`src/rtl/keypad_scanner.sv`:
```
// Matrix keypad scanner: walks one active-low column at a time, debounces the
// row pattern of the frozen column and reports single-key press/release events.
module keypad_scanner #(
   parameter int ROWS       = 4,
   parameter int COLS       = 4,
   parameter int SCAN_DIV   = 6250,
   parameter int DEB_CYCLES = 250000,
   localparam int KW        = $clog2(ROWS*COLS)
) (
   input  logic            clk,
   input  logic            rst_n,
   input  logic [ROWS-1:0] row_n,
   output logic [COLS-1:0] col_n,
   output logic [KW-1:0]   key_code,
   output logic            key_valid,
   output logic            key_down,
   output logic            key_release,
   output logic            multi_err
);
   localparam int CW = (COLS > 1) ? $clog2(COLS) : 1;
   localparam int RW = (ROWS > 1) ? $clog2(ROWS) : 1;
   localparam int DW = (SCAN_DIV > 1) ? $clog2(SCAN_DIV) : 1;
   localparam int BW = $clog2(DEB_CYCLES + 1);
   localparam int ZW = $clog2(ROWS + 1);

   typedef enum logic [1:0] {SCAN, DEBOUNCE, HELD} state_t;

   state_t          state;
   logic [ROWS-1:0] rows_m, rows_s, cap_rows;
   logic [CW-1:0]   col_idx, next_col;
   logic [DW-1:0]   dwell_cnt;
   logic [BW-1:0]   deb_cnt;
   logic [ZW-1:0]   zeros;
   logic [RW-1:0]   low_row;
   logic [KW-1:0]   code_calc;
   logic            all_ones;

   // row_n is asynchronous to clk; idle level (all released) is all ones
   always_ff @(posedge clk or negedge rst_n) begin
      if (!rst_n) begin
         rows_m <= '1;
         rows_s <= '1;
      end else begin
         rows_m <= row_n;
         rows_s <= rows_m;
      end
   end

   always_comb begin
      zeros   = '0;
      low_row = '0;
      for (int r = 0; r < ROWS; r++) begin
         if (!cap_rows[r]) begin
            zeros   = zeros + ZW'(1);
            low_row = RW'(r);
         end
      end
   end

   assign all_ones  = &rows_s;
   assign next_col  = (col_idx == CW'(COLS-1)) ? '0 : col_idx + CW'(1);
   assign code_calc = KW'(low_row) * KW'(COLS) + KW'(col_idx);

   always_ff @(posedge clk or negedge rst_n) begin
      if (!rst_n) begin
         state       <= SCAN;
         col_idx     <= '0;
         col_n       <= ~COLS'(1);
         dwell_cnt   <= '0;
         deb_cnt     <= '0;
         cap_rows    <= '1;
         key_code    <= '0;
         key_valid   <= 1'b0;
         key_down    <= 1'b0;
         key_release <= 1'b0;
         multi_err   <= 1'b0;
      end else begin
         key_valid   <= 1'b0;
         key_release <= 1'b0;
         multi_err   <= 1'b0;
         case (state)
            SCAN: begin
               if (dwell_cnt == DW'(SCAN_DIV-1)) begin
                  dwell_cnt <= '0;
                  if (all_ones) begin
                     col_idx <= next_col;
                     col_n   <= ~(COLS'(1) << next_col);
                  end else begin
                     cap_rows <= rows_s;
                     deb_cnt  <= '0;
                     state    <= DEBOUNCE;
                  end
               end else begin
                  dwell_cnt <= dwell_cnt + DW'(1);
               end
            end
            DEBOUNCE: begin
               // any change rescans the same column from a fresh dwell
               if (rows_s != cap_rows) begin
                  dwell_cnt <= '0;
                  state     <= SCAN;
               end else if (deb_cnt == BW'(DEB_CYCLES-1)) begin
                  deb_cnt <= '0;
                  state   <= HELD;
                  if (zeros == ZW'(1)) begin
                     key_code  <= code_calc;
                     key_valid <= 1'b1;
                     key_down  <= 1'b1;
                  end else begin
                     multi_err <= 1'b1;
                  end
               end else begin
                  deb_cnt <= deb_cnt + BW'(1);
               end
            end
            HELD: begin
               if (!all_ones) begin
                  deb_cnt <= '0;
               end else if (deb_cnt == BW'(DEB_CYCLES-1)) begin
                  // a multi-key press never raised key_down, so no release event
                  key_release <= key_down;
                  key_down    <= 1'b0;
                  col_idx     <= next_col;
                  col_n       <= ~(COLS'(1) << next_col);
                  dwell_cnt   <= '0;
                  deb_cnt     <= '0;
                  state       <= SCAN;
               end else begin
                  deb_cnt <= deb_cnt + BW'(1);
               end
            end
            default: state <= SCAN;
         endcase
      end
   end
endmodule

```
`config.mk`:
```
export PLATFORM = asap7
export DESIGN_NAME = keypad_scanner
export DESIGN_NICKNAME = d
export VERILOG_FILES = /design/src/rtl/keypad_scanner.sv
export SDC_FILE = /design/constraint.sdc
export NUM_CORES = 1
export LEC_CHECK = 0
export BUFFER_PORTS_ARGS = -buffer_cell BUFx4_ASAP7_75t_R
export CAP_MARGIN = 5
export CORE_MARGIN = 1.5
export CORE_UTILIZATION = 50
export CORNER = BC
export CTS_CLUSTER_DIAMETER = 50
export DETAILED_ROUTE_END_ITERATION = 16
export GPL_TIMING_DRIVEN = 1
export PLACE_DENSITY = 0.72
export SLEW_MARGIN = 25
export SYNTH_ARGS = -nofsm -noshare
export SYNTH_HDL_FRONTEND = slang
export SYNTH_SLANG_ARGS = --single-unit
```
`constraint.sdc`:
```
# times in ps, capacitances in fF
create_clock -name clk -period 258 [get_ports clk]
set_clock_uncertainty 20 [all_clocks]
set_input_delay 25.8 -clock clk [delete_from_list [all_inputs] [get_ports clk]]
set_output_delay 25.8 -clock clk [all_outputs]
set_load 5 [all_outputs]
```
==> results of run 1 <==
## state kept, by name (all words and copies together), names as in the netlist, 4 cells and up
register / count
cap_rows: 4
key_code: 4
dwell_cnt: 13
deb_cnt: 18
rows_s: 4
rows_m: 4
col_n: 4
## cell type report
| class | count | area (sq um) | share of cell area (%) |
|---|---|---|---|
| Multi-Input combinational cell | 210 | 24.3 | 39.8 |
| Sequential cell | 59 | 22.4 | 36.5 |
| Timing Repair Buffer | 68 | 5.99 | 9.79 |
| Tie cell | 59 | 2.58 | 4.21 |
| Inverter | 55 | 2.41 | 3.93 |
| Tap cell | 72 | 2.10 | 3.43 |
| Clock buffer | 12 | 1.20 | 1.95 |
| Clock inverter | 3 | 0.248 | 0.405 |
## kinds of logic (layout without fill, tap and decap cells)
family / count (synthesis) / after routing / synth area share (%)
flip-flops: 59 / 59 / 44.3
other: 1 / 59 / 0.0867
XOR/XNOR: 8 / 8 / 2.54
buffers and inverters: 72 / 138 / 7.34
AND/OR/NAND/NOR: 125 / 125 / 24.8
AO/OA/AOI/OAI: 77 / 77 / 20.9
## synth_stat cells
cell type	n
BUFx2	13
INVx1	55
OA211x2	11
OR2x2	8
AO32x1	1
AOI22x1	1
AND4x1	10
AND2x2	10
AND3x1	23
OR3x4	1
OR5x2	1
AND5x1	9
AO221x2	1
AOI21x1	9
NOR2x1	18
TIEHIx1	1
OAI21x1	5
NAND2x1	3
DFFASRHQNx1	59
BUFx3	4
AO211x2	1
NAND3x1	4
OR4x1	11
OR3x2	1
AO221x1	7
OA21x2	13
OA31x2	2
AO21x1	13
AO31x2	13
OR3x1	10
NOR3x1	4
OR5x1	12
XNOR2x2	8
## worst paths after layout
| check | depth (start not counted) | start | end | slack (ps) |
|---|---|---|---|---|
| max in group asynchronous | 6 | rst_n | deb_cnt[8] | 125 |
| worst min-delay path | 5 | rst_n | rows_s[0] | 8 |
| worst min register to register | 1 | rows_m[2] | rows_s[2] | 12 |
| worst max register to register | 5 | dwell_cnt[3] | deb_cnt[8] | 12 |
| worst max-delay path | 5 | dwell_cnt[3] | deb_cnt[8] | 12 |
| min in group clk | 5 | row_n[0] | rows_m[0] | 11 |
## cells in the final DEF (no fill, tap or decap), types with 3 or more instances in the layout
cell,instances
AND2x2,10
DFFASRHQNx1,59
BUFx2,32
TIEHIx1,59
AND4x1,10
INVx1,55
NOR2x1,18
OAI21x1,5
BUFx3,27
AND3x1,23
OR2x2,8
XNOR2x2,8
AO21x1,13
BUFx4,17
NAND3x1,4
OR3x1,10
AO31x2,13
OR4x1,11
AOI21x1,9
AND5x1,9
OA211x2,11
NOR3x1,4
OR5x1,12
NAND2x1,3
AO221x1,7
OA21x2,13
## power groups by stage
stage / registers [W] / logic, W / clock network (W)
after global routing: 0.000205 / 0.0000352 / 0.000257
after global placement: 0.000212 / 0.0000248 / 0
after floorplan: 0.000212 / 0.0000136 / 0
after detailed placement: 0.000212 / 0.0000250 / 0
after CTS: 0.000205 / 0.0000323 / 0.000243
final: 0.000205 / 0.0000330 / 0.000242
## stage by stage
| stage | hold WS (ps) | util (%) | worst slack [ps] | cell area (sq um) |
|---|---|---|---|---|
| after floorplan | -20.0 | - | 9.10 | 53.0 |
| after global placement | 10.9 | 59.9 | 22.8 | 58.2 |
| after detailed placement | 11.1 | 59.9 | 20.3 | 58.2 |
| after CTS | 6.33 | 63.1 | 15.2 | 61.2 |
| after global routing | 5.45 | 63.1 | 7.14 | 61.2 |
| final | 7.51 | 63.1 | 11.6 | 61.2 |
## critical path, cell delays in order (launching register included)
cell and delay (ps):
DFFASRHQNx1 49, OR2x2 20, OR5x1 46, OA21x2 28, AO211x2 32, OA211x2 39
## timing repair
item	in CTS	in global routing
endpoints found under the hold margin	60	0
setup buffers	0	0
hold buffers	22	0
## per-layer routing
layer  share of wire (%)  vias to the layer above  global-route usage (%)
M6                     0                        0                       0
M3                    50                      208                    14.6
M5                   1.7                        0                    1.68
M1                     -                     1410                       -
M7                     0                        -                       0
M2                    39                     2072                    16.8
M4                   8.9                       22                    2.18
==> metrics.txt, run 1 <==
n_diodes=0; Final TNS setup=0 ps; vias in the first global route=3327; leading area contributor after synthesis=DFFASRHQNx1; crit share post-route=95.5%; M4 routed wirelength=85 um; Leakage=32.2 nW; Post-Layout Cell Count=538; average size of a mapped cell=0.148 sq um; Cells after DPL=501; CORE AREA=97.1 sq um; drt wl/cell=1.78 um; PD cells=7840 nW/um^2; cells after synthesis=342; combinational power share=6.9%; Fillers=493; area fraction of the dominant cell type after synthesis=44.3%; max_slew headroom=54.5%; remaining antenna violation count after routing=0; M3 routed WL=480 um; fraction of layout cells with a size suffix above 1=32.8%; Final Total Pwr=0.000480 W; Sequential Power Share=42.8%; Worst IR Drop VDD=2.33 mV; Crit. End Element=register; first-pass iteration count of the detailed router=4; Placer Congestion=0.553; largest net degree at the start of global routing=45; total die area=170 sq um; Synth Warn #=1; die width=13.0 um; first-pass GRT wire length=1590 um; sequential share of the synthesized area=44.3%; Iter 0 DRT Violations=118; Worst Path Required=279 ps; Yosys reg bits=59; IO buf count=17; Tot GR Track Use=7.25%; final setup fails=0; minimum clock period=246 ps; outcome=completed; startpoint types=register; CTS root buf=BUFx2; Fin. Hold Viols=0; H-tree levels=3; Routed WL=960 um; # DRC=0; switch share=32.3%; worst skew pair latency=46 ps; initial cell density of the core=52.0%; clock network power share=50.4%; # rows=36; Num CTS Buffers=9; Vias/cell=6.90; Bufs on Longest Clock Path=2; WP data arrival=267 ps; top cells by area, synth=DFFASRHQNx1 (44%), AO31x2 (6.0%), INVx1 (4.8%); Crit Path Max Fanout=17; f_max=4.06 GHz; synthesized area=50.5 sq um; CTS tree=built; M2 Wirelength=377 um; Yosys cell types=33; post-DP HPWL=665 um; DR vias=3712; Worst-path clk slew=23 ps; Layout Nets=468; WS Path Type=reg2reg; Internal Power=0.000325 W; Net Switching=0.000155 W; Top-Level Pins=18; Worst Hold Class=in2async; Die H=13.0 um; number of max-cap violations=0; Slew @ Worst Pin=146 ps; CTS Sinks=59; gr ovfl total=0; RSZ-0062 raised after global routing=false; Final Max Tran Viols=0; Area Growth Syn to Fin=21.4%; cts repair resizes=0
Power figures use the tool's default switching activity.
==> run 2, diff against run 1 <==
==> constraint.sdc (replaced) <==
# times in ps, capacitances in fF
create_clock -name clk -period 258 [get_ports clk]
set_clock_uncertainty 20 [all_clocks]
set_input_delay 12.9 -clock clk [delete_from_list [all_inputs] [get_ports clk]]
set_output_delay 12.9 -clock clk [all_outputs]
set_load 5 [all_outputs]
==> metrics.txt, run 2 (synthesis results as in run 1) <==
Fin. Hold Viols=0; max_slew headroom=32.0%; WS Path Type=reg2reg; cts repair resizes=0; crit share post-route=95.2%; post-CTS setup buffers=0; Top Registers=deb_cnt (18), dwell_cnt (13); critical path's top delay family=simple AND/OR/NAND/NOR gates; Layout Nets=468; Die H=13.0 um; outcome=completed; first-pass GRT wire length=1570 um; slowest stage cell, crit path=DFFASRHQNx1; first-pass iteration count of the detailed router=4; # DRC=0; flip-flop count of the largest register after layout=18; initial cell density of the core=52.0%; Final Total Pwr=0.000481 W; Tot GR Track Use=7.08%; Vias/cell=6.85; Buf+Inv Stages, Crit Path=1; Routed WL=943 um; CTS root buf=BUFx2; Crit Path Max Fanout=21; Area Growth Syn to Fin=21.4%; die width=13.0 um; f_max=4.07 GHz; Cells after DPL=501; PD cells=7850 nW/um^2; cts-stage hold buffer count=22; # rows=36; number of max-cap violations=0; Slowest Stage Delay on Critical Path=56 ps; Internal Power=0.000325 W; DR vias=3686; minimum clock period=246 ps; vias in the first global route=3333; worst skew pair latency=46 ps; post-layout util=63.1%; WP data arrival=258 ps; drt wl/cell=1.75 um; Iter 0 DRT Violations=101; switch share=32.3%; worst-path cell chain=NAND2x1 -> OR5x1 -> OAI21x1 -> BUFx6f -> AND5x1 -> OA211x2; Placer Congestion=0.553; startpoint types=register; largest net degree at the start of global routing=60; remaining antenna violation count after routing=0; fraction of layout cells with a size suffix above 1=32.8%; Post-Layout Cell Count=538; Net Switching=0.000155 W; clock network power share=50.5%; Worst Hold Class=in2reg; Slew @ Worst Pin=218 ps; Worst Path Required=270 ps; commonest non-fill, non-tap cells in the layout=DFFASRHQNx1 (59), TIEHIx1 (59), INVx1 (55); n_diodes=0; Bufs on Longest Clock Path=2; final setup fails=0; Leakage=32.2 nW; CORE AREA=97.1 sq um; combinational power share=6.8%; Final Max Tran Viols=0; Worst IR Drop VDD=2.32 mV; CTS tree=built; Worst-path clk slew=23 ps; Num CTS Buffers=9; Sequential Power Share=42.7%; Top-Level Pins=18; total die area=170 sq um; Final TNS setup=0 ps; RSZ-0062 raised after global routing=false; gr ovfl total=0; Top reg by flops=deb_cnt; post-DP HPWL=665 um; H-tree levels=3; IO buf count=17; Crit. End Element=register; CTS Sinks=59
run 2: power by group through the flow:
stage | registers, W | logic [W] | clock network, W
final | 0.000205 | 0.0000327 | 0.000243
after global routing | 0.000206 | 0.0000348 | 0.000257
after CTS | 0.000205 | 0.0000321 | 0.000243
after detailed placement | 0.000212 | 0.0000250 | 0
after global placement | 0.000212 | 0.0000248 | 0
after floorplan | 0.000212 | 0.0000136 | 0
run 2: worst paths after layout:
check / depth (start not counted) / end / startpoint / slack [ps]
min: 6 / rows_m[0] / row_n[0] / 9
min in group asynchronous: 3 / dwell_cnt[7] / rst_n / 11
max in group asynchronous: 3 / col_n[2] / rst_n / 117
min reg2reg: 1 / rows_s[2] / rows_m[2] / 12
max reg2reg: 6 / deb_cnt[8] / dwell_cnt[2] / 12
max: 6 / deb_cnt[8] / dwell_cnt[2] / 12
run 2: metal layers:
layer	vias to the layer above	global-route usage, %	wire length (um)
M6	0	0	0
M7	-	0	0
M4	21	2.16	87
M5	0	1.68	14
M3	202	14.4	477
M2	2053	16.3	363
M1	1410	-	-
run 2: layout make-up:
class / count / area, sq um
clock buffer: 12 / 1.20
inverter: 55 / 2.41
clock inverter: 3 / 0.248
fill: 490 / 35.9
multi-input combinational: 210 / 24.3
timing repair buffer: 68 / 5.99
tap: 72 / 2.10
tie: 59 / 2.58
sequential: 59 / 22.4
run 2: worst min-delay path, stage by stage:
cell and delay, ps:
BUFx2 11, BUFx2 12, BUFx2 12, BUFx4 17, BUFx2 12, BUFx2 12
run 2: metrics by stage:
step	hold slack, ps	instance area (sq um)	worst slack, ps
floorplan	-32.9	53.0	9.10
global placement	-0.827	58.2	22.8
detailed placement	-0.784	58.2	20.3
global route	6.50	61.2	7.31
finish	8.79	61.2	12.3
CTS	7.41	61.2	15.2
==> run 3, diff against run 2 <==
- CORE_UTILIZATION: 50 -> 38
- PLACE_DENSITY: 0.72 -> 0.58
==> metrics.txt, run 3 (synthesis results as in run 1) <==
multi-input logic area=24.3 sq um; CTS tree=built; max_slew headroom=36.7%; outcome=completed; # DRC=0; H-tree levels=3; R2R depth=6; Area Growth Syn to Fin=23.6%; Top-Level Pins=18; CTS Sinks=59; f_max=3.93 GHz; Leakage=32.9 nW; Tot GR Track Use=5.94%; WP data arrival=266 ps; minimum clock period=254 ps; n_diodes=0; Fillers=678; largest net degree at the start of global routing=58; drt wl/cell=1.80 um; Crit Path Max Fanout=21; Sequential Power Share=37.1%; Final Max Tran Viols=0; die width=14.5 um; crit share post-route=98.6%; r2r startpoint=dwell_cnt[3]; flip-flop count of the largest register after layout=18; DR vias=3704; WS Path Type=reg2reg; IO buf count=17; Iter 0 DRT Violations=101; post-layout util=47.8%; Slew @ Worst Pin=203 ps; total die area=211 sq um; Top reg by flops=deb_cnt; RSZ-0062 raised after global routing=false; initial cell density of the core=38.7%; Worst-path clk slew=15 ps; startpoint types=register; Num CTS Buffers=9; commonest non-fill, non-tap cells in the layout=DFFASRHQNx1 (59), TIEHIx1 (59), INVx1 (55); remaining antenna violation count after routing=0; number of max-cap violations=0; first-pass GRT wire length=1620 um; vias in the first global route=3421; PD cells=8940 nW/um^2; Worst Path Required=270 ps; post-DP HPWL=680 um; worst skew pair latency=46 ps; combinational power share=6.1%; Die H=14.5 um; Placer Congestion=0.516; CTS root buf=BUFx4; gr ovfl total=0; Worst Hold Class=in2async; Crit. End Element=register; Internal Power=0.000404 W; post-CTS setup buffers=0; worst reg-to-reg setup slack=4 ps; R2R Path End=deb_cnt[8]; Reg area=22.4 sq um; # rows=42; Final TNS setup=0 ps; Top Registers=deb_cnt (18), dwell_cnt (13); Vias/cell=6.69; switch share=27.5%; fraction of layout cells with a size suffix above 1=33.4%; Worst IR Drop VDD=3.23 mV; Routed WL=996 um; final setup fails=0; clock network power share=56.9%; first-pass iteration count of the detailed router=4; Layout Nets=471; Fin. Hold Viols=0; CORE AREA=130 sq um; Net Switching=0.000153 W; Bufs on Longest Clock Path=2
-- run 3: changes by cell type in the layout (fill, tap and decap cells not counted), sizes merged --
cell	previous run	this run
BUF	80	85
INV	58	57
-- run 3: layout make-up --
cell class | count | area share, %
Multi-Input combinational cell | 210 | 39.0
Sequential cell | 59 | 35.9
Timing Repair Buffer | 71 | 9.93
Tie cell | 59 | 4.14
Tap cell | 84 | 3.93
Inverter | 55 | 3.86
Clock buffer | 14 | 2.99
Clock inverter | 2 | 0.257
-- run 3: metrics by stage --
step                      total power, W  instances  setup slack (ps)  area [sq um]  hold WS (ps)
after floorplan                 0.000225        400              9.10          53.0         -32.9
after global placement          0.000237        512              13.3          58.5        -0.844
after detailed placement        0.000237        512              9.79          58.5        -0.799
after CTS                       0.000562        554              7.01          62.4          1.59
after global routing            0.000576        554              1.41          62.4          1.79
final                           0.000558        554              3.59          62.4          2.94
-- run 3: per-layer routing --
metal / share of wire (%) / routed length [um] / vias to the layer above / global-route usage, %
M1: - / - / 1417 / -
M2: 41 / 406 / 2100 / 13.5
M3: 50 / 499 / 162 / 11.8
M4: 6.5 / 65 / 25 / 1.38
M5: 2.5 / 25 / 0 / 2.17
M6: 0 / 0 / 0 / 0
M7: 0 / 0 / - / 0
-- run 3: power by group through the flow --
stage	Clock, W	Combinational (W)	Sequential (W)
floorplan	0	0.0000136	0.000212
global placement	0	0.0000250	0.000212
detailed placement	0	0.0000250	0.000212
CTS	0.000322	0.0000335	0.000207
global route	0.000333	0.0000362	0.000207
finish	0.000317	0.0000339	0.000207
-- run 3: critical path, stage by stage, from the launching register on --
cell         delay, ps
DFFASRHQNx1         54
OR2x2               23
OR5x1               46
OAI21x1             15
BUFx6f              22
AND5x1              33
OA211x2             20
-- run 3: repair_timing --
action | 4_1_cts | 5_1_grt
gates resized for setup | 0 | 0
endpoints found under the hold margin | 63 | 0
hold buffers | 26 | 0
-- run 3: worst max path at each step --
stage                       startpoint             to  slack [ps]  cells after the start
after detailed placement  dwell_cnt[3]     deb_cnt[8]          10                      6
after CTS                 dwell_cnt[3]     deb_cnt[8]           7                      6
after global routing      dwell_cnt[3]     deb_cnt[8]           1                      6
final                     dwell_cnt[3]     deb_cnt[8]           4                      6
after floorplan           dwell_cnt[0]  dwell_cnt[12]           9                      5
after global placement    dwell_cnt[3]     deb_cnt[8]          13                      6
